$ cat config.mk
export PLATFORM = ihp-sg13g2
export DESIGN_NAME = mode7_scanout
export DESIGN_NICKNAME = d
export VERILOG_FILES = /design/src/rtl/mode7_scanout.sv
export SDC_FILE = /design/constraint.sdc
export NUM_CORES = 1
export LEC_CHECK = 0
export BUFFER_PORTS_ARGS = -buffer_cell sg13g2_buf_4
export CAP_MARGIN = 10
export CORE_MARGIN = 35
export CORE_UTILIZATION = 30
export DETAILED_ROUTE_END_ITERATION = 12
export SYNTH_ARGS = -nofsm -noshare
export SYNTH_HDL_FRONTEND = slang
export SYNTH_SLANG_ARGS = --single-unit
$ cat constraint.sdc
create_clock -name clk -period 2 [get_ports clk]
set_input_delay 0.5 -clock clk [delete_from_list [all_inputs] [get_ports clk]]
set_output_delay 0.5 -clock clk [all_outputs]
set_load 0.01 [all_outputs]
$ cat src/rtl/mode7_scanout.sv
// mode7_scanout
//   VGA raster generator and pixel sink for the Mode7 renderer. Scans the
//   configured raster (640x480@60 by default), presents screen x/y to the affine
//   texture-lookup datapath, captures its RGB332 colour LAT pixel ticks later and
//   drives hsync/vsync/rgb/active aligned with that colour. Transform config is
//   latched once per frame so a frame never mixes two configurations.
//
// Ports
//   clk          system clock
//   rst_n        asynchronous reset, active low
//   pix_en       pixel-rate enable, one clk pulse per pixel
//   x, y         registered screen column/row to the lookup datapath
//   color_in     RGB332 from the datapath, valid LAT ticks after x/y
//   angle_in     requested rotation, sampled only at the frame boundary
//   scalex_in    requested X scale (16.8 fixed point)
//   scaley_in    requested Y scale (16.8 fixed point)
//   angle        frame-stable rotation to the datapath
//   scalex       frame-stable X scale
//   scaley       frame-stable Y scale
//   hsync        horizontal sync, active low
//   vsync        vertical sync, active low
//   rgb          {R[2:0],G[2:0],B[1:0]}, zero outside active video
//   active       high while rgb carries a visible pixel
//   frame_start  one-clk pulse on the tick that loads the shadow config

module mode7_scanout #(
    parameter int unsigned H_ACTIVE = 640,
    parameter int unsigned H_FP     = 16,
    parameter int unsigned H_SYNC   = 96,
    parameter int unsigned H_BP     = 48,
    parameter int unsigned V_ACTIVE = 480,
    parameter int unsigned V_FP     = 10,
    parameter int unsigned V_SYNC   = 2,
    parameter int unsigned V_BP     = 33,
    parameter int unsigned LAT      = 2
) (
    input  logic        clk,
    input  logic        rst_n,
    input  logic        pix_en,
    output logic [15:0] x,
    output logic [15:0] y,
    input  logic [7:0]  color_in,
    input  logic [15:0] angle_in,
    input  logic [23:0] scalex_in,
    input  logic [23:0] scaley_in,
    output logic [15:0] angle,
    output logic [23:0] scalex,
    output logic [23:0] scaley,
    output logic        hsync,
    output logic        vsync,
    output logic [7:0]  rgb,
    output logic        active,
    output logic        frame_start
);

    localparam int unsigned H_TOTAL = H_ACTIVE + H_FP + H_SYNC + H_BP;
    localparam int unsigned V_TOTAL = V_ACTIVE + V_FP + V_SYNC + V_BP;

    localparam logic [9:0] H_LAST   = 10'(H_TOTAL - 1);
    localparam logic [9:0] V_LAST   = 10'(V_TOTAL - 1);
    localparam logic [9:0] H_VIS    = 10'(H_ACTIVE);
    localparam logic [9:0] V_VIS    = 10'(V_ACTIVE);
    localparam logic [9:0] HS_START = 10'(H_ACTIVE + H_FP);
    localparam logic [9:0] HS_END   = 10'(H_ACTIVE + H_FP + H_SYNC);
    localparam logic [9:0] VS_START = 10'(V_ACTIVE + V_FP);
    localparam logic [9:0] VS_END   = 10'(V_ACTIVE + V_FP + V_SYNC);

    localparam logic [23:0] SCALE_ONE = 24'h000100;

    // raster counters
    logic [9:0]  r_h_cnt;
    logic [9:0]  r_v_cnt;

    // datapath coordinates and timing flags sampled alongside them
    logic [15:0] r_x;
    logic [15:0] r_y;
    logic        r_act0;
    logic        r_hs0_n;
    logic        r_vs0_n;

    // delay lines matching the lookup datapath latency
    logic [LAT-1:0] r_act_dl;
    logic [LAT-1:0] r_hs_dl;
    logic [LAT-1:0] r_vs_dl;

    // pin registers
    logic        r_hsync;
    logic        r_vsync;
    logic        r_active;
    logic [7:0]  r_rgb;

    // shadow configuration
    logic [15:0] r_angle;
    logic [23:0] r_scalex;
    logic [23:0] r_scaley;

    logic        w_h_last;
    logic        w_v_last;
    logic        w_frame_end;
    logic        w_act;
    logic        w_hs_n;
    logic        w_vs_n;

    always_comb begin
        w_h_last    = (r_h_cnt == H_LAST);
        w_v_last    = (r_v_cnt == V_LAST);
        w_frame_end = w_h_last && w_v_last;
        w_act       = (r_h_cnt < H_VIS) && (r_v_cnt < V_VIS);
        w_hs_n      = !((r_h_cnt >= HS_START) && (r_h_cnt < HS_END));
        w_vs_n      = !((r_v_cnt >= VS_START) && (r_v_cnt < VS_END));
    end

    always_ff @(posedge clk or negedge rst_n) begin
        if (!rst_n) begin
            r_h_cnt <= '0;
            r_v_cnt <= '0;
        end else if (pix_en) begin
            if (w_h_last) begin
                r_h_cnt <= '0;
                r_v_cnt <= w_v_last ? '0 : r_v_cnt + 10'd1;
            end else begin
                r_h_cnt <= r_h_cnt + 10'd1;
            end
        end
    end

    // Timing flags are registered in the same tick as x/y so the LAT-deep delay
    // line lines them up with color_in; the pin register adds the final tick.
    always_ff @(posedge clk or negedge rst_n) begin
        if (!rst_n) begin
            r_x     <= '0;
            r_y     <= '0;
            r_act0  <= 1'b0;
            r_hs0_n <= 1'b1;
            r_vs0_n <= 1'b1;
        end else if (pix_en) begin
            r_x     <= {6'd0, r_h_cnt};
            r_y     <= {6'd0, r_v_cnt};
            r_act0  <= w_act;
            r_hs0_n <= w_hs_n;
            r_vs0_n <= w_vs_n;
        end
    end

    // Delay lines clear to the inactive levels so no sync pulse or stale pixel
    // escapes right after reset.
    if (LAT == 1) begin : g_dl_single
        always_ff @(posedge clk or negedge rst_n) begin
            if (!rst_n) begin
                r_act_dl <= '0;
                r_hs_dl  <= '1;
                r_vs_dl  <= '1;
            end else if (pix_en) begin
                r_act_dl <= r_act0;
                r_hs_dl  <= r_hs0_n;
                r_vs_dl  <= r_vs0_n;
            end
        end
    end else begin : g_dl_multi
        always_ff @(posedge clk or negedge rst_n) begin
            if (!rst_n) begin
                r_act_dl <= '0;
                r_hs_dl  <= '1;
                r_vs_dl  <= '1;
            end else if (pix_en) begin
                r_act_dl <= {r_act_dl[LAT-2:0], r_act0};
                r_hs_dl  <= {r_hs_dl[LAT-2:0], r_hs0_n};
                r_vs_dl  <= {r_vs_dl[LAT-2:0], r_vs0_n};
            end
        end
    end

    always_ff @(posedge clk or negedge rst_n) begin
        if (!rst_n) begin
            r_hsync  <= 1'b1;
            r_vsync  <= 1'b1;
            r_active <= 1'b0;
            r_rgb    <= '0;
        end else if (pix_en) begin
            r_hsync  <= r_hs_dl[LAT-1];
            r_vsync  <= r_vs_dl[LAT-1];
            r_active <= r_act_dl[LAT-1];
            r_rgb    <= r_act_dl[LAT-1] ? color_in : 8'h00;
        end
    end

    always_ff @(posedge clk or negedge rst_n) begin
        if (!rst_n) begin
            r_angle  <= '0;
            r_scalex <= SCALE_ONE;
            r_scaley <= SCALE_ONE;
        end else if (pix_en && w_frame_end) begin
            r_angle  <= angle_in;
            r_scalex <= scalex_in;
            r_scaley <= scaley_in;
        end
    end

    assign x           = r_x;
    assign y           = r_y;
    assign hsync       = r_hsync;
    assign vsync       = r_vsync;
    assign active      = r_active;
    assign rgb         = r_rgb;
    assign angle       = r_angle;
    assign scalex      = r_scalex;
    assign scaley      = r_scaley;
    // high during the clk whose edge loads the shadow config
    assign frame_start = pix_en && w_frame_end;

endmodule
==> impl_metrics.json, run 1 <==
{
  "status": "finished, violations left",
  "violations": "max-fanout violations",
  "drive_above_1_share_pct": 35.75,
  "gp_congestion": 0.5955,
  "avgSynthCellArea_um2": 25.03,
  "drv_fanout": 1,
  "core_area_mm2": 0.02972,
  "clock.fmax_mhz": 533.7,
  "vias": 3472,
  "num-fill-cells": 1669,
  "synth_area_leaders": "dfrbpq_1 (66%), mux2_1 (17%), xnor2_1 (2.2%), nand3_1 (2.2%), o21ai_1 (2.1%)",
  "r2r_end": "angle[6]",
  "first_pass_iters": 4,
  "n_antenna_cell": 0,
  "skew_ps": 3.894,
  "rows": 45,
  "place_ws_ps": 52.84,
  "critPathMaxFanout": 6,
  "dieArea_mm2": 0.05991,
  "clkTransAtPathRegs_ps": 20,
  "first_iter_violations": 127,
  "worstSetupEndpointType": "primary output",
  "slew_viol_final": 0,
  "cts-root-buf": "buf_8",
  "grt_pass1_vias": 3897,
  "port_buffers": 170,
  "crit_type": "reg2out",
  "finalWirelength_um": 22410,
  "die_h_um": 244.8,
  "synth-xor-area-share_pct": 2.535,
  "synth-compound-area-share_pct": 2.416,
  "hold_viol_final": 0,
  "yosys_warnings": 1,
  "period_needed_ps": 1874,
  "dp_hpwl_um": 18330,
  "yosys.area.top_type_share_pct": 66.30,
  "r2r-start": "r_h_cnt[7]",
  "synth_mux_area_share_pct": 17.43,
  "cp.required_ps": 1500,
  "cts_buffer_depth": 3,
  "peakVddDrop_mv": 4.902,
  "grt_pass1_wl_um": 31110,
  "synth_comb_area_leader": "multiplexers",
  "worstPathArrival_ps": 1370,
  "wl_metal2_um": 12140,
  "final_nets": 694,
  "cts_resized": 0,
  "cts.sinks": 124,
  "critPathLaunchType": "register",
  "fin_ws_ps": 126.5,
  "antenna_found_initial": 0,
  "power.density_mw_per_mm2": 557.7,
  "yosys.area_share.simple_pct": 6.495,
  "cts_tree": "done",
  "p_leak_nw": 1155,
  "yosys.area.top_type": "dfrbpq_1",
  "setup_tns_ps": 0,
  "num_tap_cells": 0,
  "layout_commonest_cell": "buf_4",
  "maxCapViolCount": 0,
  "drcViolationCount": 0,
  "io_pins": 183,
  "worst_pin_slew_ps": 233.0,
  "r2r_cells": 7,
  "grt_usage_pct": 4.864,
  "synth_area_mm2": 0.009163,
  "wire_per_inst_um": 36.08,
  "critPathLaunch": "r_h_cnt[7]",
  "htree_levels": 5,
  "gr-total-overflow": 0,
  "yosys_register_bits": 124,
  "holdBufCountCts": 0,
  "synth_cells": 366,
  "cts_buffers": 49,
  "yosysUniqueCellTypes": 24,
  "grt_max_degree": 17,
  "wl_metal3_um": 10100,
  "post_cts.repair.setup_buffers": 0,
  "seq_area_frac_synth_pct": 66.30,
  "rsz0062_at_grt": "false",
  "area_growth_pct": 44.95,
  "period_share_pct": 93.68,
  "crit_end": "frame_start",
  "slew_headroom_pct": 90.71,
  "hold_path.class": "reg2reg",
  "layout_common_cells": "buf_4 (170), dfrbpq_1 (124), mux2_1 (88)",
  "start_util_pct": 30.83,
  "clock_latency_ps": 370,
  "rrSetupSlack_ps": 390,
  "die_w_um": 244.8,
  "via_per_inst": 5.591,
  "ant_nets": 0,
  "metal4_length_um": 156,
  "setup_viol": 0
}
## worst max-delay path, cell delays in order, from the launching register on
cell and delay [ps]:
dfrbpq_1 230, nor2_1 160, and4_1 240, nand4_1 150, inv_1 100, buf_4 120
## per-layer routing
layer	up-vias	GRT usage [%]	part of all wire, %
Metal5	-	0	0.027
Metal4	2	0.07284	0.70
Metal3	22	8.035	45
Metal2	1594	11.72	54
Metal1	1854	-	-
## where the power goes
part,total [mW],switching [mW],internal (mW)
clock network,3.30,0.924,2.37
registers,3.68,0.0969,3.58
logic,0.433,0.179,0.254
total,7.41,1.20,6.21
## area by class of cell
class | instances | area (um^2) | share of cell area (%)
sequential | 124 | 6075 | 45.74
timing repair buffer | 220 | 2834 | 21.34
multi-input combinational | 191 | 2645 | 19.92
clock buffer | 49 | 1504 | 11.33
inverter | 21 | 114.3 | 0.8607
tie | 12 | 87.09 | 0.6557
clock inverter | 4 | 21.77 | 0.1639
## state kept, by name, summed over array words and instances (netlist names)
register	cells
r_hs0_n	1
r_h_cnt	10
scalex	24
r_v_cnt	10
r_act0	1
vsync	1
active	1
scaley	24
r_vs_dl	2
r_hs_dl	2
y	10
angle	16
x	10
hsync	1
r_act_dl	2
rgb	8
r_vs0_n	1
## metrics by stage
stage          area, um^2  power, mW  utilization, %  instances  hold WS, ps
2_1_floorplan        9243      3.846               -        377        262.5
3_3_place_gp        11760      4.132           39.55        568        275.0
3_5_place_dp        11760      4.142           39.55        568        282.6
4_1_cts             13280      7.461           44.69        621        281.7
5_1_grt             13280      7.643           44.69        621        273.1
6_report            13280      7.407           44.69        621        284.0
## cell families (layout without fill, tap and decap cells)
group                     count (synthesis)  in the layout
buffers and inverters                    50            294
DFF                                     124            124
muxes                                    88             88
AOI/OAI and AO/OA                        24             24
other                                     1             12
and+or+nand+nor                          63             63
xor gates and xnor gates                 16             16
## synth_stat cells, drive strengths merged
cell type / number
a21o: 1
a21oi: 2
and2: 5
and3: 1
and4: 4
buf: 29
dfrbpq: 124
inv: 21
mux2: 88
nand2: 10
nand2b: 3
nand3: 22
nand4: 6
nor2: 4
nor3: 3
nor4: 4
o21ai: 21
or3: 1
tielo: 1
xnor2: 14
xor2: 2
## worst min-delay path by stage
stage	start	end	slack [ps]	cells past startpoint
detailed placement	scalex[8]	scalex[8]	280	2
global route	scalex_in[8]	scalex[8]	270	2
global placement	scalex[8]	scalex[8]	270	2
floorplan	scalex[8]	scalex[8]	260	2
CTS	scaley_in[8]	scaley[8]	280	2
finish	scaley[8]	scaley[8]	280	2
Power figures use the tool's default switching activity.
==> run 2: changes to the inputs <==
==> constraint.sdc (replaced) <==
create_clock -name clk -period 2 [get_ports clk]
set_input_delay 0.1 -clock clk [delete_from_list [all_inputs] [get_ports clk]]
set_output_delay 0.1 -clock clk [all_outputs]
set_load 0.01 [all_outputs]
==> impl_metrics.json, run 2 (synthesis gave the netlist of run 1 again) <==
{
  "period_needed_ps": 1742,
  "placedCellCount": 560,
  "crit_type": "reg2out",
  "htree_levels": 5,
  "vias": 3760,
  "clock.fmax_mhz": 574.1,
  "via_per_inst": 5.449,
  "drcViolationCount": 0,
  "period_share_pct": 87.09,
  "critPathLaunchType": "register",
  "skew_ps": 10.53,
  "status": "finished, violations left",
  "comb_power_share_pct": 7.0,
  "hold_path.class": "reg2reg",
  "gr-total-overflow": 0,
  "core_area_mm2": 0.02972,
  "grt_max_degree": 17,
  "fin_cells": 690,
  "clkPwrFrac_pct": 44.0,
  "worstPathArrival_ps": 1640,
  "switching_share_pct": 16.30,
  "switchingPower_mw": 1.224,
  "hold_viol_final": 0,
  "setup_viol": 0,
  "num_tap_cells": 0,
  "worst_pin_slew_ps": 238.2,
  "p_int_mw": 6.281,
  "first_iter_violations": 170,
  "final_core_util_pct": 48.68,
  "dp_hpwl_um": 18250,
  "layout_common_cells": "buf_4 (171), dfrbpq_1 (124), mux2_1 (88)",
  "n_antenna_cell": 0,
  "dieArea_mm2": 0.05991,
  "cts_buffers": 49,
  "area_growth_pct": 57.90,
  "drv_fanout": 1,
  "maxCapViolCount": 0,
  "grt_pass1_vias": 4156,
  "gp_congestion": 0.5882,
  "violations": "max-fanout violations",
  "slew_headroom_pct": 90.50,
  "layout_commonest_cell": "buf_4",
  "p_leak_nw": 1113,
  "final_nets": 763,
  "die_h_um": 244.8,
  "clkTransAtPathRegs_ps": 20,
  "io_pins": 183,
  "worstSetupEndpointType": "primary output",
  "cts_buffer_depth": 3,
  "wire_per_inst_um": 34.74,
  "cts-root-buf": "buf_8",
  "cts_tree": "done",
  "rows": 45,
  "clock_latency_ps": 370,
  "grt_pass1_wl_um": 33540,
  "port_buffers": 170,
  "antenna_found_initial": 0,
  "drive_above_1_share_pct": 32.90,
  "slew_viol_final": 0,
  "p_total_mw": 7.506,
  "setup_tns_ps": 0,
  "finalWirelength_um": 23970,
  "grt_usage_pct": 5.192,
  "peakVddDrop_mv": 5.171,
  "seq_power_share_pct": 49.0,
  "hold_slack_ps": 285.1,
  "start_util_pct": 30.83,
  "cts.sinks": 124,
  "power.density_mw_per_mm2": 518.8,
  "first_pass_iters": 4,
  "ant_nets": 0,
  "critPathMaxFanout": 7,
  "cp.required_ps": 1900,
  "rsz0062_at_grt": "false",
  "die_w_um": 244.8
}
## run 2: final timing paths
kind	endpoint	start	cells past startpoint	slack, ps
setup reg to reg	angle[5]	r_h_cnt[1]	8	410
hold / removal	scaley[8]	scaley[8]	2	290
setup / recovery	frame_start	r_h_cnt[1]	7	260
min in group asynchronous	scaley[1]	rst_n	2	310
max in group asynchronous	r_act_dl[1]	rst_n	5	1060
hold reg to reg	scaley[8]	scaley[8]	2	290
## run 2: through the flow
step,setup WS (ps),area [um^2]
floorplan,726.5,9243
global placement,428.3,11710
detailed placement,344.0,11710
CTS,71.28,14440
global route,139.3,14470
finish,258.2,14470
## run 2: per-layer routing
layer   part of all wire [%]  global-route usage [%]  wire length, um  up-vias
Metal4                   2.8                  0.1675              676        0
Metal2                    55                   13.21            13070     1708
Metal3                    43                   7.954            10230       55
Metal1                     -                       -                -     1997
Metal5                     0                       0                0        -
## run 2: power groups by stage
stage                     Clock (mW)  Combinational (mW)  Sequential (mW)
after floorplan                    0               0.151             3.70
after global placement             0               0.436             3.70
after detailed placement           0               0.440             3.71
after CTS                       3.34               0.542             3.68
after global routing            3.48               0.576             3.69
final                           3.30               0.528             3.68
## run 2: worst max-delay path, stage by stage, from the launching register on
cell and delay, ps:
dfrbpq_1 220, and4_2 240, and3_1 190, nand4_1 130, buf_2 120, buf_2 120
inv_1 120, buf_4 130
## run 2: cell type report
| type | instances | area [um^2] |
|---|---|---|
| fillers | 1558 | 15250 |
| flip-flops and latches | 124 | 6075 |
| repair buffers | 289 | 4021 |
| multi-input cells | 191 | 2645 |
| clock buffers | 49 | 1504 |
| inverters | 21 | 114.3 |
| tie cells | 12 | 87.09 |
| clock inverters | 4 | 21.77 |
## run 2: what timing repair did
action / in CTS / in global routing
setup endpoints to repair: 0 / 1
gates resized for setup: 0 / 0
endpoints found under the hold margin: 81 / 0
hold buffers: 74 / 0
setup buffers: 0 / 3
==> run 3: changes to the inputs <==
--- a/config.mk
+++ b/config.mk
@@ -9,6 +9,7 @@
 export CAP_MARGIN = 10
 export CORE_MARGIN = 35
 export CORE_UTILIZATION = 30
+export CTS_BUF_LIST = sg13g2_buf_8
 export DETAILED_ROUTE_END_ITERATION = 12
 export SYNTH_ARGS = -nofsm -noshare
 export SYNTH_HDL_FRONTEND = slang
==> impl_metrics.json, run 3 (synthesis gave the netlist of run 1 again) <==
{
  "status": "finished, violations left",
  "violations": "max-fanout violations",
  "worstPathArrival_ps": 1620,
  "clock.fmax_mhz": 579.8,
  "metal4_length_um": 463,
  "grt.metal2_usage_pct": 13.03,
  "fin_ws_ps": 275.3,
  "drv_fanout": 1,
  "setup_tns_ps": 0,
  "period_needed_ps": 1725,
  "final_nets": 763,
  "p_leak_nw": 1123,
  "critPathLaunchType": "input port",
  "hold_path.class": "reg2reg",
  "vias": 3753,
  "wl_metal2_um": 13140,
  "cts_resized": 0,
  "setup_viol": 0,
  "rsz0062_at_grt": "false",
  "n_antenna_cell": 0,
  "cts_buffers": 49,
  "worst_pin_slew_ps": 243.3,
  "clkTransAtPathRegs_ps": 20,
  "cts_buffer_depth": 3,
  "antenna_found_initial": 0,
  "period_share_pct": 86.23,
  "finalWirelength_um": 23870,
  "cts.sinks": 124,
  "via_per_inst": 5.439,
  "place_ws_ps": 344.0,
  "grt_usage_pct": 5.196,
  "clock_latency_ps": 300,
  "cts_tree": "done",
  "htree_levels": 5,
  "area_growth_pct": 54.10,
  "core_area_mm2": 0.02972,
  "cts-root-buf": "buf_8",
  "cp.required_ps": 1900,
  "ant_nets": 0,
  "dieArea_mm2": 0.05991,
  "power.density_mw_per_mm2": 483.8,
  "die_w_um": 244.8,
  "layout_commonest_cell": "buf_4",
  "dp_hpwl_um": 18250,
  "start_util_pct": 30.83,
  "first_iter_violations": 151,
  "slew_viol_final": 0,
  "metal3_usage_pct": 8.168,
  "grt_use_metal4_pct": 0.08741,
  "skew_ps": 7.705,
  "grt_max_degree": 17,
  "first_pass_iters": 4,
  "grt_pass1_wl_um": 33680,
  "rows": 45,
  "num_tap_cells": 0,
  "wl_metal3_um": 10270,
  "maxCapViolCount": 0,
  "hold_viol_final": 0,
  "crit_type": "in2out",
  "slew_headroom_pct": 90.30,
  "wire_per_inst_um": 34.60,
  "worstSetupEndpointType": "primary output",
  "layout_common_cells": "buf_4 (171), dfrbpq_1 (124), mux2_1 (88)",
  "grt_pass1_vias": 4167,
  "drive_above_1_share_pct": 32.90,
  "io_pins": 183,
  "die_h_um": 244.8,
  "gp_congestion": 0.5882,
  "drcViolationCount": 0,
  "gr-total-overflow": 0,
  "critPathMaxFanout": 8,
  "busiest_layer": "Metal2",
  "port_buffers": 170,
  "peakVddDrop_mv": 3.399
}
## run 3: changes by cell type in the layout (fill, tap and decap cells not counted)
cell | before | now
buf_16 | 16 | 0
buf_8 | 33 | 49
## run 3: metal layers
layer	part of all wire (%)	up-vias
Metal5	0	-
Metal4	1.9	0
Metal3	43	41
Metal2	55	1716
Metal1	-	1996
## run 3: cell type report
class | instances | area, um^2
Sequential cell | 124 | 6075
Multi-Input combinational cell | 191 | 2645
Timing Repair Buffer | 289 | 4021
Clock inverter | 4 | 21.77
Inverter | 21 | 114.3
Clock buffer | 49 | 1156
Fill cell | 1592 | 15600
Tie cell | 12 | 87.09
## run 3: worst max-delay path, cell delays in order
cell and delay, ps:
dlygate4sd3_1 350, buf_4 110, and4_2 230, and3_1 190
nand4_1 140, buf_2 120, buf_2 120, inv_1 120
buf_4 130
## run 3: metrics by stage
stage	utilization, %	hold slack (ps)	instance area, um^2	cells	power [mW]
3_3_place_gp	39.40	260.3	11710	560	4.133
3_5_place_dp	39.40	261.8	11710	560	4.148
4_1_cts	47.43	286.4	14100	687	6.878
2_1_floorplan	-	181.3	9243	377	3.846
5_1_grt	47.51	302.9	14120	690	7.067
6_report	47.51	284.3	14120	690	6.831
## run 3: timing repair
| item | CTS | global route |
|---|---|---|
| setup endpoints to repair | 0 | 1 |
| endpoints found under the hold margin | 77 | 0 |
| hold buffers | 74 | 0 |
| setup buffers | 0 | 3 |
## run 3: worst paths after layout
kind,startpoint,to,slack [ps],cells past startpoint
max in group asynchronous,rst_n,r_act_dl[1],990,5
hold / removal,scaley[8],scaley[8],280,2
min in group asynchronous,rst_n,scaley[1],380,2
hold reg to reg,scaley[8],scaley[8],280,2
setup / recovery,pix_en,frame_start,280,9
setup reg to reg,r_h_cnt[1],angle[1],420,8
## run 3: report_power, final
part / internal [mW] / total (mW) / switching [mW]
clock: 1.79 / 2.63 / 0.832
sequential: 3.58 / 3.68 / 0.0979
combinational: 0.330 / 0.528 / 0.198
total: 5.70 / 6.83 / 1.13
